This run uses the ASAP7 PDK with modified .lib files. The gates' delay, capacitance and power values were changed, so the results differ from those of the original ASAP7. The other PDK files (.lef, .gds, wire RC) are unchanged.

[src/rtl/draw_number_ctrl_pkg.sv]
// Shared constants and types for the number-drawing controller.
// Holds default pixel geometry, the ASCII base for digit glyphs,
// the character renderer mode encodings and the controller FSM state type.
package draw_number_ctrl_pkg;

    localparam int PIXEL_X_WIDTH_DEF = 10;
    localparam int PIXEL_Y_WIDTH_DEF = 9;
    localparam int PIXEL_X_MAX_DEF   = 639;
    localparam int PIXEL_Y_MAX_DEF   = 479;

    localparam logic [7:0] CHAR_ZERO = 8'h30;

    localparam logic [1:0] MODE_POS_CODE   = 2'b00;
    localparam logic [1:0] MODE_COLOR_SIZE = 2'b01;
    localparam logic [1:0] MODE_FULL_LOAD  = 2'b10;

    typedef enum logic [2:0] {
        ST_IDLE,
        ST_EVAL,
        ST_ISSUE,
        ST_WAIT,
        ST_FIN
    } state_t;

endpackage

[src/rtl/draw_number_ctrl_if.sv]
// Character renderer link: position/code/size/colour load bus with strobe,
// and the renderer's completion pulse back to the controller.
// master = controller (drives the load bus), slave = character renderer.
interface draw_number_ctrl_if #(
    parameter int PXW = 10,
    parameter int PYW = 9,
    parameter int CIW = 8,
    parameter int CCW = 8
) ();
    logic [PXW-1:0] ch_x;
    logic [PYW-1:0] ch_y;
    logic [CCW-1:0] ch_code;
    logic [3:0]     ch_size;
    logic [1:0]     ch_mode;
    logic [CIW-1:0] ch_idata;
    logic           ch_idata_vld;
    logic           ch_done;

    modport master (
        output ch_x, ch_y, ch_code, ch_size, ch_mode, ch_idata, ch_idata_vld,
        input  ch_done
    );

    modport slave (
        input  ch_x, ch_y, ch_code, ch_size, ch_mode, ch_idata, ch_idata_vld,
        output ch_done
    );
endinterface

[src/rtl/draw_number_ctrl.sv]
// Draws a BCD number as a row of character glyphs by issuing one load per
// digit to a character renderer and waiting for its completion pulse.
// Ports: clk/rst (async active-high); start + captured request fields
// (value, ndig, lz, x, y, size, color); status busy/done/clipped;
// ch = renderer link (master side).
//
// state    | meaning
// IDLE     | waiting for start
// EVAL     | clip / skip / draw decision for the current digit
// ISSUE    | load strobe to the renderer
// WAIT     | waiting for renderer completion
// FIN      | done pulse
module draw_number_ctrl
    import draw_number_ctrl_pkg::*;
#(
    parameter int PIXEL_X_WIDTH   = PIXEL_X_WIDTH_DEF,
    parameter int PIXEL_Y_WIDTH   = PIXEL_Y_WIDTH_DEF,
    parameter int PIXEL_X_MAX     = PIXEL_X_MAX_DEF,
    parameter int PIXEL_Y_MAX     = PIXEL_Y_MAX_DEF,
    parameter int COLOR_ID_WIDTH  = 8,
    parameter int CHAR_CODE_WIDTH = 8,
    parameter int NUM_DIGITS_MAX  = 4
) (
    input  logic                        clk,
    input  logic                        rst,
    input  logic                        start,
    input  logic [4*NUM_DIGITS_MAX-1:0] value,
    input  logic [2:0]                  ndig,
    input  logic                        lz,
    input  logic [PIXEL_X_WIDTH-1:0]    x,
    input  logic [PIXEL_Y_WIDTH-1:0]    y,
    input  logic [3:0]                  size,
    input  logic [COLOR_ID_WIDTH-1:0]   color,
    output logic                        busy,
    output logic                        done,
    output logic                        clipped,
    draw_number_ctrl_if.master          ch
);

    localparam int VW  = 4*NUM_DIGITS_MAX;
    localparam int XW1 = PIXEL_X_WIDTH + 1;
    localparam int XEW = PIXEL_X_WIDTH + 2;
    localparam int YEW = PIXEL_Y_WIDTH + 2;

    state_t state, state_n;

    logic [VW-1:0]              val_q;
    logic [2:0]                 nd_q;
    logic [2:0]                 idx;
    logic                       lz_q;
    logic                       seen_nz;
    logic [XW1-1:0]             xcur;
    logic [PIXEL_Y_WIDTH-1:0]   y_q;
    logic [3:0]                 size_q;
    logic [COLOR_ID_WIDTH-1:0]  color_q;
    logic                       clipped_q;

    logic [PIXEL_X_WIDTH-1:0]   ch_x_q;
    logic [PIXEL_Y_WIDTH-1:0]   ch_y_q;
    logic [CHAR_CODE_WIDTH-1:0] ch_code_q;
    logic [3:0]                 ch_size_q;
    logic [COLOR_ID_WIDTH-1:0]  ch_idata_q;
    logic [1:0]                 ch_mode_q;

    logic [2:0]     nd_clamp;
    logic [VW-1:0]  val_aligned;
    logic [3:0]     nib;
    logic           last;
    logic [4:0]     s1;
    logic [6:0]     pitch;
    logic [7:0]     height;
    logic [XEW-1:0] x_end;
    logic [YEW-1:0] y_end;
    logic           clip;
    logic           accept, eval_clip, eval_skip, eval_draw, advance;

    // Request fields are left-aligned so the digit being evaluated is always
    // the top nibble; advancing is then a plain shift.
    always_comb begin
        nd_clamp = ndig;
        if (ndig == 3'd0)
            nd_clamp = 3'd1;
        else if (int'(ndig) > NUM_DIGITS_MAX)
            nd_clamp = 3'(NUM_DIGITS_MAX);
        val_aligned = value << (4 * (NUM_DIGITS_MAX - int'(nd_clamp)));
    end

    assign nib  = val_q[VW-1 -: 4];
    assign last = (idx == nd_q - 3'd1);

    // Pitch 6*(size+1) and height 10*(size+1) as shift-and-add.
    assign s1     = {1'b0, size_q} + 5'd1;
    assign pitch  = {s1, 2'b00} + {1'b0, s1, 1'b0};
    assign height = {s1, 3'b000} + {2'b00, s1, 1'b0};

    // Compare the exclusive end against MAX+1 to avoid the -1 underflow.
    assign x_end = {1'b0, xcur} + XEW'(pitch);
    assign y_end = {2'b00, y_q} + YEW'(height);
    assign clip  = (x_end > XEW'(PIXEL_X_MAX + 1)) || (y_end > YEW'(PIXEL_Y_MAX + 1));

    always_ff @(posedge clk or posedge rst) begin
        if (rst)
            state <= ST_IDLE;
        else
            state <= state_n;
    end

    always_comb begin
        state_n   = state;
        accept    = 1'b0;
        eval_clip = 1'b0;
        eval_skip = 1'b0;
        eval_draw = 1'b0;
        advance   = 1'b0;
        case (state)
            ST_IDLE: begin
                if (start) begin
                    accept  = 1'b1;
                    state_n = ST_EVAL;
                end
            end
            ST_EVAL: begin
                if (clip) begin
                    eval_clip = 1'b1;
                    state_n   = ST_FIN;
                end else if (lz_q && nib == 4'd0 && !seen_nz && !last) begin
                    eval_skip = 1'b1;
                end else begin
                    eval_draw = 1'b1;
                    state_n   = ST_ISSUE;
                end
            end
            ST_ISSUE: state_n = ST_WAIT;
            ST_WAIT: begin
                if (ch.ch_done) begin
                    if (last) begin
                        state_n = ST_FIN;
                    end else begin
                        advance = 1'b1;
                        state_n = ST_EVAL;
                    end
                end
            end
            ST_FIN:  state_n = ST_IDLE;
            default: state_n = ST_IDLE;
        endcase
    end

    always_ff @(posedge clk or posedge rst) begin
        if (rst) begin
            val_q      <= '0;
            nd_q       <= '0;
            idx        <= '0;
            lz_q       <= 1'b0;
            seen_nz    <= 1'b0;
            xcur       <= '0;
            y_q        <= '0;
            size_q     <= '0;
            color_q    <= '0;
            clipped_q  <= 1'b0;
            ch_x_q     <= '0;
            ch_y_q     <= '0;
            ch_code_q  <= '0;
            ch_size_q  <= '0;
            ch_idata_q <= '0;
            ch_mode_q  <= '0;
        end else begin
            ch_mode_q <= MODE_FULL_LOAD;
            if (accept) begin
                val_q     <= val_aligned;
                nd_q      <= nd_clamp;
                idx       <= '0;
                lz_q      <= lz;
                seen_nz   <= 1'b0;
                xcur      <= {1'b0, x};
                y_q       <= y;
                size_q    <= size;
                color_q   <= color;
                clipped_q <= 1'b0;
            end
            if (eval_skip || advance) begin
                val_q <= val_q << 4;
                idx   <= idx + 3'd1;
                xcur  <= xcur + XW1'(pitch);
            end
            if (eval_clip)
                clipped_q <= 1'b1;
            if (eval_draw) begin
                ch_x_q     <= xcur[PIXEL_X_WIDTH-1:0];
                ch_y_q     <= y_q;
                ch_code_q  <= CHAR_CODE_WIDTH'(CHAR_ZERO) + CHAR_CODE_WIDTH'(nib);
                ch_size_q  <= size_q;
                ch_idata_q <= color_q;
                if (nib != 4'd0)
                    seen_nz <= 1'b1;
            end
        end
    end

    assign busy    = (state != ST_IDLE);
    assign done    = (state == ST_FIN);
    assign clipped = clipped_q;

    assign ch.ch_x         = ch_x_q;
    assign ch.ch_y         = ch_y_q;
    assign ch.ch_code      = ch_code_q;
    assign ch.ch_size      = ch_size_q;
    assign ch.ch_mode      = ch_mode_q;
    assign ch.ch_idata     = ch_idata_q;
    assign ch.ch_idata_vld = (state == ST_ISSUE);

endmodule
[src/flat_wrapper.sv]
// flat-port wrapper written by rule: the top's interface ports become plain ports
module draw_number_ctrl_flat import draw_number_ctrl_pkg::*;
#(
    parameter int PIXEL_X_WIDTH   = PIXEL_X_WIDTH_DEF,
    parameter int PIXEL_Y_WIDTH   = PIXEL_Y_WIDTH_DEF,
    parameter int PIXEL_X_MAX     = PIXEL_X_MAX_DEF,
    parameter int PIXEL_Y_MAX     = PIXEL_Y_MAX_DEF,
    parameter int COLOR_ID_WIDTH  = 8,
    parameter int CHAR_CODE_WIDTH = 8,
    parameter int NUM_DIGITS_MAX  = 4
)
  (clk, rst, start, value, ndig, lz, x, y, size, color, busy, done, clipped, ch_ch_x, ch_ch_y, ch_ch_code, ch_ch_size, ch_ch_mode, ch_ch_idata, ch_ch_idata_vld, ch_ch_done);
  draw_number_ctrl_if ch_i ();
  input  logic clk;
  input  logic rst;
  input  logic start;
  input  logic [4*NUM_DIGITS_MAX-1:0] value;
  input  logic [2:0] ndig;
  input  logic lz;
  input  logic [PIXEL_X_WIDTH-1:0] x;
  input  logic [PIXEL_Y_WIDTH-1:0] y;
  input  logic [3:0] size;
  input  logic [COLOR_ID_WIDTH-1:0] color;
  output logic busy;
  output logic done;
  output logic clipped;
  output wire logic [$bits(ch_i.ch_x)-1:0] ch_ch_x;
  output wire logic [$bits(ch_i.ch_y)-1:0] ch_ch_y;
  output wire logic [$bits(ch_i.ch_code)-1:0] ch_ch_code;
  output wire logic [$bits(ch_i.ch_size)-1:0] ch_ch_size;
  output wire logic [$bits(ch_i.ch_mode)-1:0] ch_ch_mode;
  output wire logic [$bits(ch_i.ch_idata)-1:0] ch_ch_idata;
  output wire logic [$bits(ch_i.ch_idata_vld)-1:0] ch_ch_idata_vld;
  input wire logic [$bits(ch_i.ch_done)-1:0] ch_ch_done;
  assign ch_ch_x = ch_i.ch_x;
  assign ch_ch_y = ch_i.ch_y;
  assign ch_ch_code = ch_i.ch_code;
  assign ch_ch_size = ch_i.ch_size;
  assign ch_ch_mode = ch_i.ch_mode;
  assign ch_ch_idata = ch_i.ch_idata;
  assign ch_ch_idata_vld = ch_i.ch_idata_vld;
  assign ch_i.ch_done = ch_ch_done;
  draw_number_ctrl #(.PIXEL_X_WIDTH(PIXEL_X_WIDTH), .PIXEL_Y_WIDTH(PIXEL_Y_WIDTH), .PIXEL_X_MAX(PIXEL_X_MAX), .PIXEL_Y_MAX(PIXEL_Y_MAX), .COLOR_ID_WIDTH(COLOR_ID_WIDTH), .CHAR_CODE_WIDTH(CHAR_CODE_WIDTH), .NUM_DIGITS_MAX(NUM_DIGITS_MAX)) u_core (.clk(clk), .rst(rst), .start(start), .value(value), .ndig(ndig), .lz(lz), .x(x), .y(y), .size(size), .color(color), .busy(busy), .done(done), .clipped(clipped), .ch(ch_i));
endmodule
[config.mk]
export PLATFORM = asap7
export DESIGN_NAME = draw_number_ctrl_flat
export DESIGN_NICKNAME = d
export VERILOG_FILES = /design/src/rtl/draw_number_ctrl_pkg.sv /design/src/rtl/draw_number_ctrl_if.sv /design/src/rtl/draw_number_ctrl.sv /design/src/flat_wrapper.sv
export SDC_FILE = /design/constraint.sdc
export NUM_CORES = 1
export LEC_CHECK = 0
export BC_NLDM_LIB_FILES = /design/modified/asap7sc7p5t_AO_RVT_FF_nldm_211120.lib /design/modified/asap7sc7p5t_INVBUF_RVT_FF_nldm_220122.lib /design/modified/asap7sc7p5t_OA_RVT_FF_nldm_211120.lib /design/modified/asap7sc7p5t_SIMPLE_RVT_FF_nldm_211120.lib /design/modified/asap7sc7p5t_SEQ_RVT_FF_nldm_220123.lib
export BUFFER_PORTS_ARGS = -buffer_cell BUFx4_ASAP7_75t_R
export CORE_UTILIZATION = 50
export CORNER = BC
export CTS_BUF_LIST = BUFx4_ASAP7_75t_R
export CTS_CLUSTER_DIAMETER = 25
export DETAILED_ROUTE_END_ITERATION = 12
export PLACE_DENSITY = 0.74
export REMOVE_ABC_BUFFERS = 1
export SLEW_MARGIN = 20
export SYNTH_ARGS = -nofsm -noshare
export SYNTH_HDL_FRONTEND = slang
export SYNTH_SLANG_ARGS = --single-unit
[constraint.sdc]
# times in ps, capacitances in fF
create_clock -name clk -period 520 [get_ports clk]
set_input_delay 104 -clock clk [delete_from_list [all_inputs] [get_ports clk]]
set_output_delay 104 -clock clk [all_outputs]
set_load 3 [all_outputs]
[asap7_excerpts/config.mk]
# Some lines of asap7/config.mk
# A value set with ?= is a default, which the design's own settings replace.
export DONT_USE_CELLS          = *x1p*_ASAP7* *xp*_ASAP7*
export DONT_USE_CELLS          += SDF* ICG*
export MIN_ROUTING_LAYER       ?= M2
export MIN_CLK_ROUTING_LAYER   ?= M4
export MAX_ROUTING_LAYER       ?= M7
[asap7_excerpts/tech.lef]
# Some lines of asap7/lef/asap7_tech_1x_201209.lef
LAYER M2
  TYPE ROUTING ;
  DIRECTION HORIZONTAL ;
  WIDTH 0.018 ;
  PITCH 0.045 0.036 ;
END M2
LAYER M3
  TYPE ROUTING ;
  DIRECTION VERTICAL ;
  PITCH 0.036 ;
  WIDTH 0.018 ;
END M3
LAYER M4
  TYPE ROUTING ;
  DIRECTION HORIZONTAL ;
  PITCH 0.048 ;
  WIDTH 0.024 ;
END M4
LAYER M5
  TYPE ROUTING ;
  DIRECTION VERTICAL ;
  PITCH 0.048 ;
  WIDTH 0.024 ;
END M5
LAYER M6
  TYPE ROUTING ;
  DIRECTION HORIZONTAL ;
  PITCH 0.064 ;
  WIDTH 0.032 ;
END M6
LAYER M7
  TYPE ROUTING ;
  DIRECTION VERTICAL ;
  PITCH 0.064 ;
  WIDTH 0.032 ;
  TYPE ROUTING ;
  DIRECTION VERTICAL ;
END M7
# Some lines of asap7/lef/asap7sc7p5t_28_R_1x_220121a.lef
SITE asap7sc7p5t
  CLASS CORE ;
  SIZE 0.054 BY 0.270 ;
END asap7sc7p5t
[asap7_excerpts/setRC.tcl]
# Some lines of asap7/setRC.tcl
# Resistance in kohm and capacitance in fF, per um of wire. Final timing uses extracted values instead.
set_layer_rc -layer M2 -resistance 4.62311E-02 -capacitance 1.84542E-01
set_layer_rc -layer M3 -resistance 3.63251E-02 -capacitance 1.53955E-01
set_layer_rc -layer M4 -resistance 2.03083E-02 -capacitance 1.89434E-01
set_layer_rc -layer M5 -resistance 1.93005E-02 -capacitance 1.71593E-01
set_layer_rc -layer M6 -resistance 1.18619E-02 -capacitance 1.76146E-01
set_layer_rc -layer M7 -resistance 1.25311E-02 -capacitance 1.47030E-01
set_wire_rc -signal -resistance 3.23151E-02 -capacitance 1.73323E-01
set_wire_rc -clock -resistance 5.13971E-02 -capacitance 1.44549E-01
[asap7_excerpts/modified/cells.lib]
/* modified .lib (not the original values) */
/* Excerpt of the modified library that the flow read. It holds, for a selection of cell families,
   the type with the most total area after synthesis of the first run. It also covers part of the
   worst setup path after synthesis of the first run. Delay tables are given for some arcs of that
   path, cut to the rows and columns near its slews and loads. Of an arc's conditions, only those
   that set its delay on the path are kept. Further tables are examples, with their first few index
   points only. Units and nominal conditions, the same in each file, are given once. Other cells,
   attributes and tables are omitted. */
/* /design/modified/asap7sc7p5t_AO_RVT_FF_nldm_211120.lib (modified) */
library (asap7sc7p5t_AO_RVT_FF_nldm_211120) {
  delay_model : table_lookup;
  capacitive_load_unit (1,ff);
  leakage_power_unit : "1pW";
  time_unit : "1ps";
  voltage_unit : "1V";
  nom_voltage : 0.77;
  lu_table_template (delay_template_7x7_x1) {
    variable_1 : input_net_transition;
    variable_2 : total_output_net_capacitance;
  }
  cell (AO21x1_ASAP7_75t_R) {
    area : 0.08748;
    leakage_power () {
      value : 99.2383;
    }
    pin (Y) {
      direction : output;
      function : "(A1 * A2) + (B)";
      timing () {
        related_pin : "A1";
        timing_sense : positive_unate;
        timing_type : combinational;
        cell_rise (delay_template_7x7_x1) {
          index_1 ("5, 10, 20");
          index_2 ("0.72, 1.44, 2.88");
          values ( \
            "12.6747, 15.0129, 19.201", \
            "13.5772, 15.9192, 20.1017", \
            "15.0714, 17.4562, 21.6833" \
          );
        }
      }
    }
    pin (A1) {
      direction : input;
      capacitance : 0.527007;
    }
    pin (A2) {
      direction : input;
      capacitance : 0.539047;
    }
    pin (B) {
      direction : input;
      capacitance : 0.539294;
    }
  }
}
/* /design/modified/asap7sc7p5t_INVBUF_RVT_FF_nldm_220122.lib (modified) */
library (asap7sc7p5t_INVBUF_RVT_FF_nldm_211120) {
  lu_table_template (delay_template_7x7_x1) {
    variable_1 : input_net_transition;
    variable_2 : total_output_net_capacitance;
  }
  cell (BUFx2_ASAP7_75t_R) {
    area : 0.0729;
    leakage_power () {
      value : 86.1088;
    }
    pin (Y) {
      direction : output;
      function : "A";
    }
    pin (A) {
      direction : input;
      capacitance : 0.588583;
    }
  }
  cell (BUFx6f_ASAP7_75t_R) {
    area : 0.1458;
    pin (Y) {
      direction : output;
      function : "A";
      timing () {
        related_pin : "A";
        timing_sense : positive_unate;
        timing_type : combinational;
        cell_rise (delay_template_7x7_x1) {
          index_1 ("10, 20");
          index_2 ("2.88, 5.76, 11.52, 23.04, 46.08");
          values ( \
            "8.80109, 9.96726, 11.9765, 15.6977, 22.891", \
            "10.5504, 11.7301, 13.748, 17.4918, 24.6998" \
          );
        }
      }
    }
    pin (A) {
      direction : input;
      capacitance : 1.35982;
    }
  }
  cell (INVx1_ASAP7_75t_R) {
    area : 0.04374;
    leakage_power () {
      value : 31.6377;
    }
    pin (Y) {
      direction : output;
      function : "!A";
      timing () {
        related_pin : "A";
        timing_sense : negative_unate;
        timing_type : combinational;
        cell_fall (delay_template_7x7_x1) {
          index_1 ("5, 10, 20");
          index_2 ("0.72, 1.44, 2.88");
          values ( \
            "3.75485, 5.10303, 7.78348", \
            "4.72834, 6.34937, 9.09576", \
            "5.95312, 8.12816, 11.4871" \
          );
        }
      }
    }
    pin (A) {
      direction : input;
      capacitance : 0.670042;
    }
  }
}
/* /design/modified/asap7sc7p5t_OA_RVT_FF_nldm_211120.lib (modified) */
library (asap7sc7p5t_OA_RVT_FF_nldm_211120) {
  lu_table_template (delay_template_7x7_x1) {
    variable_1 : input_net_transition;
    variable_2 : total_output_net_capacitance;
  }
  power_lut_template (power_template_7x7_x1) {
    variable_1 : input_transition_time;
    variable_2 : total_output_net_capacitance;
  }
  cell (OA21x2_ASAP7_75t_R) {
    area : 0.10206;
    leakage_power () {
      value : 156.279;
    }
    pin (Y) {
      direction : output;
      function : "(A1 * B) + (A2 * B)";
      timing () {
        related_pin : "A2";
        timing_sense : positive_unate;
        timing_type : combinational;
        cell_rise (delay_template_7x7_x1) {
          index_1 ("5, 10, 20");
          index_2 ("1.44, 2.88, 5.76");
          values ( \
            "17.8007, 20.7718, 25.8859", \
            "19.4133, 22.384, 27.4923", \
            "22.603, 25.5659, 30.6766" \
          );
        }
      }
      internal_power () {
        related_pin : "B";
        when : "(!A1 * A2)";
        rise_power (power_template_7x7_x1) {
          index_1 ("5, 10");
          index_2 ("1.44, 2.88, 5.76");
          values ( \
            "0.223311, 0.233645, 0.245161", \
            "0.217243, 0.226891, 0.23902" \
          );
        }
      }
    }
    pin (A1) {
      direction : input;
      capacitance : 0.624541;
    }
    pin (A2) {
      direction : input;
      capacitance : 0.654975;
    }
    pin (B) {
      direction : input;
      capacitance : 0.642684;
    }
  }
}
/* /design/modified/asap7sc7p5t_SIMPLE_RVT_FF_nldm_211120.lib (modified) */
library (asap7sc7p5t_SIMPLE_RVT_FF_nldm_250407) {
  lu_table_template (delay_template_7x7) {
    variable_1 : input_net_transition;
    variable_2 : total_output_net_capacitance;
  }
  power_lut_template (power_template_7x7) {
    variable_1 : input_transition_time;
    variable_2 : total_output_net_capacitance;
  }
  cell (AND3x1_ASAP7_75t_R) {
    area : 0.08748;
    cell_leakage_power : 58.0341;
    leakage_power () {
      value : 58.0341;
    }
    pin (Y) {
      direction : output;
      function : "(A * B * C)";
    }
    pin (A) {
      direction : input;
      capacitance : 0.607589;
    }
    pin (B) {
      direction : input;
      capacitance : 0.569576;
    }
    pin (C) {
      direction : input;
      capacitance : 0.600238;
    }
  }
  cell (AND4x1_ASAP7_75t_R) {
    area : 0.10206;
    pin (Y) {
      direction : output;
      function : "(A * B * C * D)";
      timing () {
        related_pin : "C";
        timing_sense : positive_unate;
        timing_type : combinational;
        cell_rise (delay_template_7x7) {
          index_1 ("5, 10");
          index_2 ("2.88, 5.76, 11.52");
          values ( \
            "37.3548, 48.1772, 68.2229", \
            "38.3149, 49.1472, 69.1848" \
          );
        }
      }
    }
    pin (A) {
      direction : input;
      capacitance : 0.611559;
    }
    pin (B) {
      direction : input;
      capacitance : 0.570889;
    }
    pin (C) {
      direction : input;
      capacitance : 0.569263;
    }
    pin (D) {
      direction : input;
      capacitance : 0.585952;
    }
  }
  cell (FAx1_ASAP7_75t_R) {
    area : 0.20412;
    cell_leakage_power : 229.779;
    leakage_power () {
      value : 229.779;
    }
    pin (CON) {
      direction : output;
      function : "(!A * !B) + (!A * !CI) + (!B * !CI)";
      timing () {
        related_pin : "B";
        timing_sense : negative_unate;
        timing_type : combinational;
        when : "(!A * CI)";
        cell_rise (delay_template_7x7) {
          index_1 ("5, 10");
          index_2 ("0.72, 1.44");
          values ( \
            "12.8793, 16.1837", \
            "14.0307, 17.3783" \
          );
        }
      }
    }
    pin (SN) {
      direction : output;
      function : "(A * B * !CI) + (A * !B * CI) + (!A * B * CI) + (!A * !B * !CI)";
    }
    pin (A) {
      direction : input;
      capacitance : 1.40986;
    }
    pin (B) {
      direction : input;
      capacitance : 1.54697;
    }
    pin (CI) {
      direction : input;
      capacitance : 1.13939;
    }
  }
  cell (NAND2x1_ASAP7_75t_R) {
    area : 0.08748;
    cell_leakage_power : 94.9296;
    leakage_power () {
      value : 94.9296;
    }
    pin (Y) {
      direction : output;
      function : "(!A) + (!B)";
      timing () {
        related_pin : "A";
        timing_sense : negative_unate;
        timing_type : combinational;
        cell_rise (delay_template_7x7) {
          index_1 ("5, 10, 20");
          index_2 ("0.72, 1.44, 2.88");
          values ( \
            "7.44474, 9.36691, 13.1033", \
            "9.01822, 10.9519, 14.7137", \
            "11.8025, 14.1033, 18.0134" \
          );
        }
      }
      internal_power () {
        related_pin : "B";
        rise_power (power_template_7x7) {
          index_1 ("5, 10, 20");
          index_2 ("0.72, 1.44");
          values ( \
            "0.209784, 0.229361", \
            "0.191335, 0.208321", \
            "0.184813, 0.194974" \
          );
        }
      }
    }
    pin (A) {
      direction : input;
      capacitance : 0.949502;
    }
    pin (B) {
      direction : input;
      capacitance : 0.950884;
    }
  }
  cell (NOR2x1_ASAP7_75t_R) {
    area : 0.08748;
    cell_leakage_power : 68.3506;
    leakage_power () {
      value : 68.3506;
    }
    pin (Y) {
      direction : output;
      function : "(!A * !B)";
      timing () {
        related_pin : "A";
        timing_sense : negative_unate;
        timing_type : combinational;
        cell_rise (delay_template_7x7) {
          index_1 ("5, 10");
          index_2 ("0.72, 1.44");
          values ( \
            "6.58985, 8.42458", \
            "7.77353, 9.66682" \
          );
        }
      }
    }
    pin (A) {
      direction : input;
      capacitance : 0.871552;
    }
    pin (B) {
      direction : input;
      capacitance : 0.883352;
    }
  }
  cell (OR3x1_ASAP7_75t_R) {
    area : 0.08748;
    cell_leakage_power : 90.2803;
    leakage_power () {
      value : 90.2803;
    }
    pin (Y) {
      direction : output;
      function : "(A) + (B) + (C)";
    }
    pin (A) {
      direction : input;
      capacitance : 0.457587;
    }
    pin (B) {
      direction : input;
      capacitance : 0.429231;
    }
    pin (C) {
      direction : input;
      capacitance : 0.452388;
    }
  }
  cell (OR4x1_ASAP7_75t_R) {
    area : 0.10206;
    pin (Y) {
      direction : output;
      function : "(A) + (B) + (C) + (D)";
      timing () {
        related_pin : "D";
        timing_sense : positive_unate;
        timing_type : combinational;
        cell_fall (delay_template_7x7) {
          index_1 ("5, 10, 20");
          index_2 ("1.44, 2.88, 5.76");
          values ( \
            "26.6538, 31.0784, 38.5266", \
            "27.3991, 31.819, 39.2665", \
            "28.8224, 33.2421, 40.6761" \
          );
        }
      }
    }
    pin (A) {
      direction : input;
      capacitance : 0.459851;
    }
    pin (B) {
      direction : input;
      capacitance : 0.429551;
    }
    pin (C) {
      direction : input;
      capacitance : 0.428634;
    }
    pin (D) {
      direction : input;
      capacitance : 0.44131;
    }
  }
  cell (TIEHIx1_ASAP7_75t_R) {
    area : 0.04374;
    cell_leakage_power : 0.726471;
    leakage_power () {
      value : 0.726471;
    }
    pin (H) {
      direction : output;
      function : "1";
    }
  }
  cell (XNOR2x2_ASAP7_75t_R) {
    area : 0.16038;
    cell_leakage_power : 151.278;
    leakage_power () {
      value : 151.278;
    }
    pin (Y) {
      direction : output;
      function : "(A * B) + (!A * !B)";
    }
    pin (A) {
      direction : input;
      capacitance : 1.10388;
    }
    pin (B) {
      direction : input;
      capacitance : 1.03463;
    }
  }
  cell (XOR2x2_ASAP7_75t_R) {
    area : 0.16038;
    pin (Y) {
      direction : output;
      function : "(A * !B) + (!A * B)";
      timing () {
        related_pin : "B";
        timing_sense : non_unate;
        timing_type : combinational;
        cell_rise (delay_template_7x7) {
          index_1 ("10, 20");
          index_2 ("1.44, 2.88");
          values ( \
            "20.5676, 22.6944", \
            "22.9654, 25.0903" \
          );
        }
      }
    }
    pin (A) {
      direction : input;
      capacitance : 1.01574;
    }
    pin (B) {
      direction : input;
      capacitance : 1.10337;
    }
  }
}
/* /design/modified/asap7sc7p5t_SEQ_RVT_FF_nldm_220123.lib (modified) */
library (asap7sc7p5t_SEQ_RVT_FF_nldm_220123) {
  lu_table_template (delay_template_7x7) {
    variable_1 : input_net_transition;
    variable_2 : total_output_net_capacitance;
  }
  power_lut_template (passive_power_template_7x1) {
    variable_1 : input_transition_time;
  }
  cell (DFFASRHQNx1_ASAP7_75t_R) {
    area : 0.37908;
    leakage_power () {
      value : 194.484;
    }
    pin (QN) {
      direction : output;
      function : "IQN";
      timing () {
        related_pin : "CLK";
        timing_sense : non_unate;
        timing_type : rising_edge;
        cell_rise (delay_template_7x7) {
          index_1 ("5, 10");
          index_2 ("5.76, 11.52, 23.04");
          values ( \
            "45.3466, 58.6816, 83.6163", \
            "46.5826, 59.9476, 84.8289" \
          );
        }
      }
    }
    pin (CLK) {
      direction : input;
      capacitance : 0.427679;
      internal_power () {
        when : "(!D * !RESETN * !SETN * !QN)";
        rise_power (passive_power_template_7x1) {
          index_1 ("5, 10, 20");
          values ( \
            "0.264255, 0.260431, 0.256728" \
          );
        }
      }
    }
    pin (D) {
      direction : input;
      capacitance : 0.529915;
    }
    pin (RESETN) {
      direction : input;
      capacitance : 0.682473;
    }
    pin (SETN) {
      direction : input;
      capacitance : 0.989791;
    }
    ff (IQN,IQNN) {
      clear : "!SETN";
      clocked_on : "CLK";
      next_state : "!D";
      preset : "!RESETN";
    }
  }
}
Results with the modified .lib:
==> Cells and area after synthesis of the first run, for the excerpt's cell types <==
{ "synth_cell_usage": {"columns": ["cell", "count", "total_area_um2"], "rows": [
  ["DFFASRHQNx1", 97, 36.771],
  ["OA21x2", 65, 6.634],
  ["NAND2x1", 67, 5.861],
  ["AO21x1", 46, 4.024],
  ["INVx1", 79, 3.455],
  ["AND3x1", 32, 2.799],
  ["BUFx2", 36, 2.624],
  ["OR3x1", 23, 2.012],
  ["NOR2x1", 20, 1.750],
  ["XNOR2x2", 10, 1.604],
  ["FAx1", 6, 1.225],
  ["XOR2x2", 7, 1.123],
  ["BUFx6f", 6, 0.875],
  ["AND4x1", 8, 0.816],
  ["OR4x1", 8, 0.816],
  ["TIEHIx1", 1, 0.044],
  ["other types (28)", 152, 18.779],
  ["all cells", 663, 91.212]
]} }

==> Worst setup path after synthesis of the first run, arc by arc <==
No wires, ideal clock.
{ "synth_path_start": {"path_kind": "flip-flop to flip-flop", "launch_clock_arrival_ps": 0.0} }
{ "synth_arcs": {"columns": ["cell", "arc", "edge_in_out", "input_slew_ps", "fanout", "output_load_fF", "arc_delay_ps"], "rows": [
  ["DFFASRHQNx1", "CLK->QN", "rise->rise", 0.0, 7, 6.38, 45.5],
  ["BUFx2", "A->Y", "rise->rise", 38.4, 10, 7.30, 20.1],
  ["AND2x2", "B->Y", "rise->rise", 17.3, 1, 1.03, 22.3],
  ["XNOR2x2", "B->Y", "rise->fall", 9.6, 1, 1.55, 20.9],
  ["FAx1", "B->CON", "fall->rise", 7.2, 1, 1.14, 15.3],
  ["FAx1", "CI->CON", "rise->fall", 26.8, 1, 1.14, 16.1],
  ["FAx1", "CI->CON", "fall->rise", 21.4, 1, 0.59, 15.2],
  ["BUFx2", "A->Y", "rise->rise", 22.7, 6, 5.36, 16.2],
  ["INVx1", "A->Y", "rise->fall", 13.2, 1, 0.44, 4.4],
  ["OR4x1", "D->Y", "fall->fall", 4.8, 3, 1.51, 26.8],
  ["OA211x2", "B->Y", "fall->fall", 13.3, 1, 1.10, 32.2],
  ["XOR2x2", "B->Y", "fall->rise", 12.2, 2, 1.10, 20.6],
  ["OR3x1", "C->Y", "rise->rise", 6.6, 1, 0.57, 10.3],
  ["AND4x1", "C->Y", "rise->rise", 6.0, 5, 3.10, 38.4],
  ["AND4x1", "B->Y", "rise->rise", 31.4, 1, 1.36, 35.6],
  ["BUFx6f", "A->Y", "rise->rise", 18.9, 8, 15.10, 14.7],
  ["BUFx6f", "A->Y", "rise->rise", 12.9, 10, 6.55, 10.8],
  ["OA21x2", "A2->Y", "rise->rise", 6.9, 1, 0.53, 16.5]
]} }
{ "synth_capture": {"t_arrival_ps": 381.8, "required_ps": 508.1, "slack_ps": 126.2} }

Results with the modified .lib:
==> load_flow_metrics.sql, run 1 <==
INSERT INTO impl_metrics (metric_group, metric, value, unit) VALUES
('grt', 'track_usage', '0.0945', ''),
('layout', 'final_util', '0.598', ''),
('timing', 'setup-violations-final', '0', ''),
('floorplan', 'number_of_ports_placed_on_the_die_boundary', '100', ''),
('grt', 'grt_max_degree', '98', ''),
('yosys', 'post_synth_inst_count', '663', ''),
('grt', 'grt_pass1_wl', '3000', 'µm'),
('layout', 'fillCellCount', '1001', ''),
('setup_path', 'reg2regPathDepth', '14', ''),
('yosys', 'postSynth.topFlopCell', 'DFFASRHQNx1_ASAP7_75t_R', ''),
('placed_design', 'finalWeightedCongestion', '0.544', ''),
('setup_path', 'setup.worst_path.start_class', 'register', ''),
('clock_network', 'numClockSinks', '97', ''),
('clock_network', 'cts.reportedPaths.clkPinSlew', '14', 'ps'),
('timing', 'slew_headroom', '0.621', ''),
('timing', 'clock.fmax', '2150', 'MHz'),
('detailed_routing', 'routed_wirelength', '1840', 'µm'),
('clock_network', 'cts-root-to-sink-buffers', '2', ''),
('floorplan', 'die_area', '240', 'µm²'),
('detailed_routing', 'wl_m3', '957', 'µm'),
('floorplan', 'core', '178', 'µm²'),
('setup_path', 'worst-path-max-fanout', '35', ''),
('layout', 'area_delta_synth_final', '16.6', '%'),
('setup_path', 'timing.rr.start', 'u_core.size_q[2]', ''),
('power', 'max_vdd_drop', '4790', 'µV'),
('timing', 'period_share', '0.896', ''),
('detailed_routing', 'postRouteAntennaNets', '0', ''),
('run', 'cap_violations', '0', ''),
('yosys', 'synth_area_per_cell', '0.138', 'µm²'),
('detailed_routing', 'routed_wire_per_std_cell', '1.97', 'µm'),
('layout', 'post_route_cells_drive_above_1_share', '0.345', ''),
('floorplan', 'die_h', '15.5', 'µm'),
('yosys', 'mappedNetlistArea', '91.2', 'µm²'),
('status', 'outcome', 'finished, final reports clean', ''),
('placed_design', 'placement.cell_area', '104', 'µm²'),
('setup_path', 'worst_path_class_setup', 'register to register', ''),
('detailed_routing', 'routed-via-count', '6518', ''),
('setup_path', 'critPathArrivalTime', '486', 'ps'),
('clock_network', 'clock_tree.root_cell', 'BUFx4_ASAP7_75t_R', ''),
('timing', 'finalMaxSlewViolations', '0', ''),
('detailed_routing', 'first_iter_violations', '205', ''),
('yosys', 'synth-async-reset-ratio', '1.00', ''),
('setup_path', 'timing.critical_path.slowest_stage_cell', 'AND4x2_ASAP7_75t_R', ''),
('yosys', 'yosys_warnings', '1', ''),
('timing', 'final.setup.worst_slack', '54.3', 'ps'),
('timing', 'final_period_minus_worst_setup_slack', '466', 'ps'),
('power', 'power_density', '19100', 'mW/mm²'),
('setup_path', 'setup.worst_path.end_class', 'register', ''),
('setup_path', 'end_of_the_worst_register_to_register_path', 'u_core.ch.ch_idata[6]', ''),
('detailed_routing', 'wl_m2', '682', 'µm'),
('clock_network', 'h_tree_level_count', '3', ''),
('floorplan', 'dieWidth', '15.5', 'µm'),
('min_path', 'timing.hold.worst.start', 'u_core.val_q[11]', ''),
('clock_network', 'worst_skew_pair.late_latency', '33', 'ps'),
('grt', 'number_of_global_route_vias_before_repair', '6227', ''),
('setup_path', 'crit_path_cell_trace', 'BUFx3 -> INVx2 -> AND2x2 -> XNOR2x2 -> FAx1 -> NOR2x1 -> OA211x2 -> OR3x1 -> OAI21x1 -> OR3x1 -> AND4x1 -> AND4x2 -> BUFx6f -> OA21x2', ''),
('clock_network', 'post_cts.repair.setup_buffers', '0', ''),
('setup_path', 'reg2reg_setup_slack', '54', 'ps'),
('layout', 'num-nets-final', '893', ''),
('grt', 'overflow', '0', ''),
('setup_path', 'worst_ep_required_time', '541', 'ps'),
('power', 'leakage', '64.8', 'nW'),
('timing', 'grt_setup_unrepaired', 'false', ''),
('clock_network', 'cts_buffer_count', '9', ''),
('timing', 'finalHoldViolCount', '0', ''),
('clock_network', 'cts_tree', 'done', ''),
('layout', 'antenna-diode-count', '0', ''),
('layout', 'final_design_instance_area_without_fill', '106', 'µm²'),
('power', 'fin_total_pwr', '2.03', 'mW'),
('detailed_routing', 'dr.pass1.iters', '6', ''),
('min_path', 'worstHoldPathType', 'register to register', '');
==> placed cells by master (no fill, tap or decap), types with 5 or more instances in the layout <==
cell,n
DFFASRHQNx1_ASAP7_75t_R,97
OA31x2_ASAP7_75t_R,5
OR3x1_ASAP7_75t_R,23
BUFx4_ASAP7_75t_R,106
OA22x2_ASAP7_75t_R,5
XOR2x2_ASAP7_75t_R,7
AOI21x1_ASAP7_75t_R,26
FAx1_ASAP7_75t_R,6
TIEHIx1_ASAP7_75t_R,98
AND3x1_ASAP7_75t_R,32
AND4x1_ASAP7_75t_R,7
AND2x2_ASAP7_75t_R,26
OA211x2_ASAP7_75t_R,16
NOR2x1_ASAP7_75t_R,20
AO21x1_ASAP7_75t_R,46
OR2x2_ASAP7_75t_R,16
NAND2x1_ASAP7_75t_R,67
OA21x2_ASAP7_75t_R,65
XNOR2x2_ASAP7_75t_R,10
OR4x1_ASAP7_75t_R,8
INVx1_ASAP7_75t_R,79
AO32x1_ASAP7_75t_R,10
BUFx3_ASAP7_75t_R,8
AO221x1_ASAP7_75t_R,6
OAI21x1_ASAP7_75t_R,7
==> routing by layer <==
| metal | part of all wire | track usage | up-vias |
|---|---|---|---|
| M1 | - | - | 2453 |
| M2 | 0.37 | 0.209 | 3623 |
| M3 | 0.52 | 0.200 | 379 |
| M4 | 0.079 | 0.0232 | 63 |
| M5 | 0.029 | 0.0275 | 0 |
| M6 | 0 | 0 | 0 |
| M7 | 0 | 0 | - |
==> power by group <==
| part | switching [mW] | internal, mW |
|---|---|---|
| Combinational | 0.622 | 0.758 |
| Sequential | 0.116 | 0.384 |
| Clock | 0.0818 | 0.0703 |
| Total | 0.820 | 1.21 |
==> through the flow <==
stage          setup TNS (ps)  instances  hold slack (ps)
5_1_grt                     0        933             33.1
4_1_cts                     0        931             31.6
2_1_floorplan           -4305        713             30.8
3_3_place_gp                0        917             31.8
3_5_place_dp                0        917             32.1
6_report                    0        933             31.3
==> cells in the mapped netlist, types with 2 or more instances <==
| cell | number | share of area |
|---|---|---|
| OA22x2_ASAP7_75t_R | 5 | 0.0080 |
| NAND2x2_ASAP7_75t_R | 3 | 0.0048 |
| BUFx12f_ASAP7_75t_R | 4 | 0.012 |
| OAI21x1_ASAP7_75t_R | 7 | 0.0090 |
| BUFx3_ASAP7_75t_R | 3 | 0.0029 |
| XNOR2x2_ASAP7_75t_R | 10 | 0.018 |
| AOI21x1_ASAP7_75t_R | 26 | 0.033 |
| AO221x1_ASAP7_75t_R | 6 | 0.0096 |
| OR3x1_ASAP7_75t_R | 23 | 0.022 |
| BUFx2_ASAP7_75t_R | 36 | 0.029 |
| AO211x2_ASAP7_75t_R | 3 | 0.0077 |
| NAND3x1_ASAP7_75t_R | 4 | 0.0070 |
| AND2x2_ASAP7_75t_R | 26 | 0.025 |
| NOR3x1_ASAP7_75t_R | 2 | 0.0035 |
| AND4x1_ASAP7_75t_R | 8 | 0.0090 |
| DFFASRHQNx1_ASAP7_75t_R | 97 | 0.40 |
| NAND2x1_ASAP7_75t_R | 67 | 0.064 |
| OR2x2_ASAP7_75t_R | 16 | 0.015 |
| BUFx6f_ASAP7_75t_R | 6 | 0.0096 |
| OA31x2_ASAP7_75t_R | 5 | 0.012 |
| OA21x2_ASAP7_75t_R | 65 | 0.073 |
| FAx1_ASAP7_75t_R | 6 | 0.013 |
| INVx2_ASAP7_75t_R | 2 | 0.0013 |
| XOR2x2_ASAP7_75t_R | 7 | 0.012 |
| NOR2x1_ASAP7_75t_R | 20 | 0.019 |
| AO32x1_ASAP7_75t_R | 10 | 0.013 |
| AND5x1_ASAP7_75t_R | 2 | 0.0026 |
| OA211x2_ASAP7_75t_R | 16 | 0.020 |
| AO21x1_ASAP7_75t_R | 46 | 0.044 |
| AND3x1_ASAP7_75t_R | 32 | 0.031 |
| MAJx2_ASAP7_75t_R | 2 | 0.0029 |
| INVx1_ASAP7_75t_R | 79 | 0.038 |
| OR4x1_ASAP7_75t_R | 8 | 0.0090 |
==> sequential cells by signal, indices dropped and copies added (netlist names) <==
register,cells
u_core.clipped,1
u_core.state,3
u_core.seen_nz,1
u_core.ch.ch_mode,1
u_core.idx,3
u_core.lz_q,1
u_core.ch.ch_y,9
u_core.y_q,9
u_core.xcur,11
u_core.color_q,8
u_core.size_q,4
u_core.ch.ch_code,5
u_core.val_q,16
u_core.ch.ch_size,4
u_core.ch.ch_idata,8
u_core.nd_q,3
u_core.ch.ch_x,10
==> worst max path at each step <==
stage / to / startpoint / slack, ps
finish: u_core.ch.ch_idata[6] / u_core.size_q[2] / 54
floorplan: u_core.ch.ch_code[0] / u_core.size_q[1] / -120
global route: u_core.ch.ch_y[4] / u_core.size_q[2] / 46
global placement: u_core.ch.ch_y[2] / u_core.size_q[2] / 76
CTS: u_core.ch.ch_size[3] / u_core.size_q[2] / 66
detailed placement: u_core.ch.ch_y[1] / u_core.size_q[2] / 67
==> cell type report <==
class                      count  area share
inverter                      81      0.0337
tap                           98      0.0269
clock buffer                  10     0.00960
tie                          101      0.0416
sequential                    97       0.346
multi-input combinational    434       0.433
timing repair buffer         108       0.108
clock inverter                 4     0.00233
==> critical path: cells and delay by family (launching register included) <==
kind            cells  cell delay [ps]
flops               1               48
fa+ha+maj           1               31
buf+inv             3               53
simple gates        6              191
xor+xnor            1               21
compound gates      3               90
==> cells by family (layout without fill, tap and decap cells) <==
group | after synthesis | in the layout | share of synthesized area
buffers and inverters | 130 | 203 | 0.0919
XOR/XNOR | 17 | 17 | 0.0299
other | 2 | 101 | 0.000959
AND/OR/NAND/NOR | 215 | 215 | 0.219
adder cells (fa/ha/maj) | 8 | 8 | 0.0163
flip-flops | 97 | 97 | 0.403
AO/OA/AOI/OAI | 194 | 194 | 0.238
(Power assumes the default switching activity.)
==> run 2, diff against run 1 <==
- CORE_UTILIZATION: 50 -> 40
- PLACE_DENSITY: 0.74 -> 0.63
Results with the modified .lib:
==> load_flow_metrics.sql, run 2 (same netlist as run 1, synthesis figures left out) <==
INSERT INTO impl_metrics (metric_group, metric, value, unit) VALUES
('status', 'outcome', 'finished, final reports clean', ''),
('detailed_routing', 'postRouteAntennaNets', '0', ''),
('clock_network', 'h_tree_level_count', '3', ''),
('placed_design', 'place.port_buffers', '96', ''),
('grt', 'grt_max_degree', '58', ''),
('grt', 'overflow', '0', ''),
('layout', 'mostFrequentLayoutCell', 'BUFx4_ASAP7_75t_R', ''),
('floorplan', 'die_area', '292', 'µm²'),
('timing', 'timing_worst_slew_pin_value', '212', 'ps'),
('min_path', 'worstHoldPathType', 'register to register', ''),
('timing', 'period_share', '0.893', ''),
('detailed_routing', 'dr.pass1.iters', '4', ''),
('timing', 'finalMaxSlewViolations', '0', ''),
('clock_network', 'cts.reportedPaths.clkPinSlew', '13', 'ps'),
('layout', 'final_util', '0.476', ''),
('clock_network', 'postCtsHoldBufs', '0', ''),
('detailed_routing', 'wl_m2', '787', 'µm'),
('floorplan', 'core', '224', 'µm²'),
('placed_design', 'detailedPlacementHpwl', '1340', 'µm'),
('setup_path', 'setup.worst_path.start_class', 'register', ''),
('detailed_routing', 'first_iter_violations', '178', ''),
('grt', 'grt_pass1_wl', '2970', 'µm'),
('power', 'max_vdd_drop', '5440', 'µV'),
('clock_network', 'clock_tree.root_cell', 'BUFx4_ASAP7_75t_R', ''),
('setup_path', 'path_delay_family', 'simple AND/OR/NAND/NOR gates', ''),
('timing', 'clock.fmax', '2150', 'MHz'),
('detailed_routing', 'detail_route.vias_per_cell', '6.81', ''),
('timing', 'finalHoldViolCount', '0', ''),
('layout', 'area_delta_synth_final', '16.7', '%'),
('detailed_routing', 'routed-wl-m4', '130', 'µm'),
('clock_network', 'worst_skew_pair.late_latency', '34', 'ps'),
('detailed_routing', 'routed_wire_per_std_cell', '1.95', 'µm'),
('detailed_routing', 'wl_m3', '889', 'µm'),
('setup_path', 'worst_ep_required_time', '542', 'ps'),
('power', 'power_density', '19200', 'mW/mm²'),
('placed_design', 'finalWeightedCongestion', '0.562', ''),
('layout', 'post_route_cells_drive_above_1_share', '0.348', ''),
('timing', 'final_period_minus_worst_setup_slack', '464', 'ps'),
('detailed_routing', 'routed_wirelength', '1850', 'µm'),
('timing', 'grt_setup_unrepaired', 'false', ''),
('layout', 'fillCellCount', '1210', ''),
('floorplan', 'fp-row-count', '55', ''),
('floorplan', 'die_h', '17.1', 'µm'),
('setup_path', 'critPathArrivalTime', '486', 'ps'),
('timing', 'setup-violations-final', '0', ''),
('clock_network', 'cts_tree', 'done', ''),
('layout', 'top_register', 'u_core.val_q', ''),
('run', 'cap_violations', '0', ''),
('clock_network', 'cts-root-to-sink-buffers', '2', ''),
('floorplan', 'dieWidth', '17.1', 'µm'),
('timing', 'whs', '31.3', 'ps'),
('timing', 'slew_headroom', '0.338', ''),
('power', 'leakage', '64.5', 'nW'),
('floorplan', 'number_of_ports_placed_on_the_die_boundary', '100', ''),
('clock_network', 'numClockSinks', '97', ''),
('detailed_routing', 'routed-via-count', '6448', ''),
('clock_network', 'cts_buffer_count', '9', ''),
('setup_path', 'worstPathBufferInverterCount', '4', ''),
('layout', 'num-nets-final', '893', ''),
('layout', 'largest_register_ffs', '16', ''),
('clock_network', 'post_cts.repair.setup_buffers', '0', ''),
('setup_path', 'setup.worst_path.end_class', 'register', ''),
('floorplan', 'effective_utilization_at_floorplan', '0.408', ''),
('layout', 'top_library_cells_by_usage_in_the_layout_fill_and_taps_aside', 'BUFx4_ASAP7_75t_R, TIEHIx1_ASAP7_75t_R, DFFASRHQNx1_ASAP7_75t_R, INVx1_ASAP7_75t_R, NAND2x1_ASAP7_75t_R', ''),
('power', 'fin_total_pwr', '2.04', 'mW'),
('setup_path', 'crit_path_cell_trace', 'BUFx3 -> INVx1 -> OA21x2 -> AO21x1 -> FAx1 -> FAx1 -> FAx1 -> INVx1 -> OR4x1 -> OA211x2 -> XOR2x2 -> OR3x1 -> AND4x1 -> AND4x2 -> BUFx6f -> OA21x2', ''),
('grt', 'number_of_global_route_vias_before_repair', '5908', ''),
('setup_path', 'largest_stage_delay_worst_path', '66', 'ps'),
('setup_path', 'worst-path-max-fanout', '33', ''),
('detailed_routing', 'post-route-drc-count', '0', ''),
('setup_path', 'worst_path_class_setup', 'register to register', ''),
('setup_path', 'most_used_cell_along_the_critical_path', 'FAx1_ASAP7_75t_R', ''),
('layout', 'antenna-diode-count', '0', ''),
('clock_network', 'cts_resized', '0', ''),
('setup_path', 'timing.critical_path.slowest_stage_cell', 'AND4x2_ASAP7_75t_R', ''),
('grt', 'track_usage', '0.0771', ''),
('timing', 'finalClockSkew', '2.97', 'ps');
run 2: cell count changes in the layout (fill, tap and decap cells not counted), sizes merged:
cell / change
BUF: +1
INV: +1
run 2: worst register-to-register path, delay by kind of cell (launching register included):
family          cells  stage delay, ps
compound gates      4             112
simple gates        4             146
buf+inv             4              72
xor+xnor            1              21
flops               1              32
fa+ha+maj           3              70
run 2: stage by stage:
step	setup slack (ps)	cells	cell area, µm²	setup TNS [ps]
after floorplan	-120	713	90.7	-4305
after global routing	39.9	947	106	0
after detailed placement	61.8	931	105	0
final	55.9	947	106	0
after CTS	59.6	947	106	0
after global placement	66.9	931	105	0
run 2: path summary, 6_finish.rpt:
kind	start	end	slack, ps	cells past startpoint
worst min register to register	u_core.val_q[7]	u_core.val_q[11]	31	1
worst max register to register	u_core.size_q[1]	u_core.ch.ch_idata[7]	56	16
min in group asynchronous	rst	u_core.ch.ch_idata[3]	86	2
max in group asynchronous	rst	u_core.val_q[2]	359	3
worst min-delay path	u_core.val_q[7]	u_core.val_q[11]	31	1
worst max-delay path	u_core.size_q[1]	u_core.ch.ch_idata[7]	56	16
run 2: final cells by class:
type                       count  area (µm²)  share of cell area
inverter                      81        3.59              0.0337
multi-input combinational    434        46.0               0.432
clock inverter                 5       0.350             0.00329
tap                          110        3.21              0.0301
timing repair buffer         108        11.0               0.104
clock buffer                  11        1.12              0.0105
tie                          101        4.42              0.0415
sequential                    97        36.8               0.345
run 2: metal layers:
metal / global-route usage / part of all wire / up-vias
M2: 0.188 / 0.43 / 3624
M1: - / - / 2455
M4: 0.0245 / 0.070 / 55
M3: 0.149 / 0.48 / 314
M6: 0 / 0 / 0
M7: 0 / 0 / -
M5: 0.0159 / 0.020 / 0
run 2: where the power goes:
group | switching (mW) | leakage [nW] | internal [mW]
Clock | 0.0875 | 1.05 | 0.0784
Combinational | 0.617 | 51.6 | 0.764
Sequential | 0.110 | 11.9 | 0.385
Total | 0.814 | 64.5 | 1.23
==> run 3, diff against run 2 <==
- GPL_TIMING_DRIVEN: unset -> 0
- PLACE_DENSITY: 0.63 -> unset
- PLACE_DENSITY_LB_ADDON: unset -> 0.3
- clock period: 520 -> 590 ps (I/O delays scaled with it)
Results with the modified .lib:
==> load_flow_metrics.sql, run 3 (same netlist as run 1, synthesis figures left out) <==
INSERT INTO impl_metrics (metric_group, metric, value, unit) VALUES
('status', 'outcome', 'finished, final reports clean', ''),
('run', 'cap_violations', '0', ''),
('floorplan', 'core', '224', 'µm²'),
('floorplan', 'fp-row-count', '55', ''),
('clock_network', 'cts-root-to-sink-buffers', '2', ''),
('setup_path', 'setup.worst_path.end_class', 'register', ''),
('timing', 'finalHoldViolCount', '0', ''),
('detailed_routing', 'routed-via-count', '6427', ''),
('grt', 'm2_usage', '0.188', ''),
('detailed_routing', 'dr.pass1.iters', '4', ''),
('placed_design', 'placement.cell_area', '106', 'µm²'),
('clock_network', 'clock_tree.root_cell', 'BUFx4_ASAP7_75t_R', ''),
('timing', 'period_share', '0.923', ''),
('layout', 'final_design_instance_area_without_fill', '107', 'µm²'),
('placed_design', 'post_place_setup_slack', '47.5', 'ps'),
('floorplan', 'die_area', '292', 'µm²'),
('layout', 'post_route_cells_drive_above_1_share', '0.340', ''),
('detailed_routing', 'postRouteAntennaNets', '0', ''),
('setup_path', 'worst-path-max-fanout', '21', ''),
('setup_path', 'worst_path_class_setup', 'register to register', ''),
('grt', 'overflow', '0', ''),
('layout', 'final_util', '0.477', ''),
('placed_design', 'place.port_buffers', '96', ''),
('min_path', 'timing.hold.worst_endpoint', 'u_core.val_q[4]', ''),
('setup_path', 'timing.rr.start', 'u_core.size_q[1]', ''),
('layout', 'top_library_cells_by_usage_in_the_layout_fill_and_taps_aside', 'BUFx4_ASAP7_75t_R, TIEHIx1_ASAP7_75t_R, DFFASRHQNx1_ASAP7_75t_R, INVx1_ASAP7_75t_R, NAND2x1_ASAP7_75t_R', ''),
('detailed_routing', 'first_iter_violations', '149', ''),
('floorplan', 'dieWidth', '17.1', 'µm'),
('floorplan', 'die_h', '17.1', 'µm'),
('setup_path', 'end_of_the_worst_register_to_register_path', 'u_core.xcur[7]', ''),
('grt', 'number_of_global_route_vias_before_repair', '5837', ''),
('grt', 'grt_most_used_layer', 'M2', ''),
('setup_path', 'reg2reg_setup_slack', '45', 'ps'),
('min_path', 'worstHoldPathType', 'register to register', ''),
('layout', 'mostFrequentLayoutCell', 'BUFx4_ASAP7_75t_R', ''),
('setup_path', 'worst_ep_required_time', '611', 'ps'),
('power', 'fin_total_pwr', '1.80', 'mW'),
('grt', 'track_usage', '0.0746', ''),
('timing', 'finalMaxSlewViolations', '0', ''),
('clock_network', 'cts_tree', 'done', ''),
('detailed_routing', 'post-route-drc-count', '0', ''),
('setup_path', 'critPathArrivalTime', '566', 'ps'),
('setup_path', 'reg2regPathDepth', '15', ''),
('layout', 'area_delta_synth_final', '17.1', '%'),
('power', 'leakage', '65.3', 'nW'),
('detailed_routing', 'detail_route.vias_per_cell', '6.84', ''),
('clock_network', 'post_cts.repair.setup_buffers', '0', ''),
('power', 'p_switching', '0.714', 'mW'),
('detailed_routing', 'routed_wire_per_std_cell', '1.91', 'µm'),
('clock_network', 'cts_resized', '0', ''),
('clock_network', 'postCtsHoldBufs', '0', ''),
('timing', 'grt_setup_unrepaired', 'false', ''),
('clock_network', 'cts_buffer_count', '9', ''),
('clock_network', 'numClockSinks', '97', ''),
('floorplan', 'effective_utilization_at_floorplan', '0.408', ''),
('clock_network', 'cts.reportedPaths.clkPinSlew', '14', 'ps'),
('layout', 'top_register', 'u_core.val_q', ''),
('power', 'power_switching_share', '0.397', ''),
('min_path', 'timing.hold.worst.start', 'u_core.val_q[0]', ''),
('grt', 'gr-usage-m4', '0.0213', ''),
('floorplan', 'number_of_ports_placed_on_the_die_boundary', '100', ''),
('layout', 'largest_register_ffs', '16', ''),
('timing', 'finalClockSkew', '2.57', 'ps'),
('power', 'comb_power_share', '0.673', ''),
('timing', 'setup-violations-final', '0', ''),
('detailed_routing', 'routed_wirelength', '1790', 'µm'),
('placed_design', 'detailedPlacementHpwl', '1300', 'µm'),
('layout', 'num-nets-final', '887', ''),
('setup_path', 'setup.worst_path.start_class', 'register', ''),
('power', 'p_clk_frac', '0.072', ''),
('timing', 'whs', '31.9', 'ps'),
('grt', 'grt_pass1_wl', '2910', 'µm'),
('power', 'power.sequential.fraction', '0.255', ''),
('power', 'max_vdd_drop', '4660', 'µV'),
('clock_network', 'worst_skew_pair.late_latency', '33', 'ps'),
('min_path', 'timing.hold.worst_path_depth', '1', ''),
('power', 'p_int', '1.08', 'mW'),
('grt', 'grt_max_degree', '39', ''),
('clock_network', 'h_tree_level_count', '3', ''),
('timing', 'clock.fmax', '1840', 'MHz'),
('grt', 'grtUsagem3', '0.140', ''),
('timing', 'final_period_minus_worst_setup_slack', '545', 'ps'),
('power', 'power_density', '16800', 'mW/mm²'),
('timing', 'slew_headroom', '0.568', ''),
('timing', 'final.setup.worst_slack', '45.3', 'ps'),
('layout', 'antenna-diode-count', '0', ''),
('placed_design', 'finalWeightedCongestion', '0.553', ''),
('timing', 'timing_worst_slew_pin_value', '138', 'ps');
[run 3: cell types whose count changed in the layout (fill, tap and decap cells not counted)]
cell                 change
BUFx12_ASAP7_75t_R       +1
BUFx4_ASAP7_75t_R        -2
BUFx12f_ASAP7_75t_R      +1
BUFx16f_ASAP7_75t_R      +4
NAND2x2_ASAP7_75t_R      +1
NAND2x1_ASAP7_75t_R      -1
INVx1_ASAP7_75t_R        +2
BUFx3_ASAP7_75t_R        -9
INVx2_ASAP7_75t_R        +1
BUFx6f_ASAP7_75t_R       -3
INVx3_ASAP7_75t_R        -3
[run 3: final cells by class]
| class | instances | area [µm²] |
|---|---|---|
| multi-input combinational | 434 | 46.0 |
| fill | 1221 | 117 |
| timing repair buffer | 102 | 11.6 |
| tap | 110 | 3.21 |
| clock inverter | 5 | 0.277 |
| sequential | 97 | 36.8 |
| inverter | 81 | 3.59 |
| clock buffer | 9 | 0.919 |
| tie | 101 | 4.42 |
[run 3: stage by stage]
| stage | cells | setup TNS (ps) |
|---|---|---|
| floorplan | 713 | -1785 |
| detailed placement | 925 | 0 |
| CTS | 939 | 0 |
| global route | 939 | 0 |
| finish | 939 | 0 |
| global placement | 919 | -4861 |
[run 3: worst max-delay path by stage]
| stage | start | cells past startpoint | slack (ps) | endpoint |
|---|---|---|---|---|
| floorplan | u_core.size_q[1] | 14 | -50 | u_core.ch.ch_code[0] |
| global placement | u_core.size_q[1] | 14 | -145 | u_core.ch.ch_y[0] |
| detailed placement | u_core.size_q[1] | 15 | 47 | u_core.xcur[7] |
| global route | u_core.size_q[1] | 15 | 26 | u_core.xcur[7] |
| finish | u_core.size_q[1] | 15 | 45 | u_core.xcur[7] |
| CTS | u_core.size_q[1] | 15 | 45 | u_core.xcur[7] |
[run 3: critical path, cell delays in order (launching register included)]
cell	delay [ps]
DFFASRHQNx1_ASAP7_75t_R	68
INVx1_ASAP7_75t_R	33
OA21x2_ASAP7_75t_R	30
AO21x1_ASAP7_75t_R	18
FAx1_ASAP7_75t_R	15
FAx1_ASAP7_75t_R	17
FAx1_ASAP7_75t_R	39
INVx1_ASAP7_75t_R	8
OR4x1_ASAP7_75t_R	29
OA211x2_ASAP7_75t_R	33
XOR2x2_ASAP7_75t_R	21
OA21x2_ASAP7_75t_R	17
OA211x2_ASAP7_75t_R	28
OAI21x1_ASAP7_75t_R	51
NAND2x1_ASAP7_75t_R	80
AO221x1_ASAP7_75t_R	37
[run 3: metal layers]
| metal | part of all wire | routed length [µm] |
|---|---|---|
| M2 | 0.42 | 759 |
| M3 | 0.47 | 851 |
| M4 | 0.077 | 138 |
| M5 | 0.024 | 43 |
| M6 | 0 | 0 |
| M7 | 0 | 0 |
[run 3: power by group through the flow]
| stage | clock [mW] | combinational, mW | sequential [mW] |
|---|---|---|---|
| detailed placement | 0 | 1.21 | 0.463 |
| finish | 0.129 | 1.21 | 0.458 |
| global route | 0.140 | 1.26 | 0.467 |
| CTS | 0.132 | 1.21 | 0.459 |
| global placement | 0 | 1.20 | 0.464 |
| floorplan | 0 | 0.977 | 0.445 |
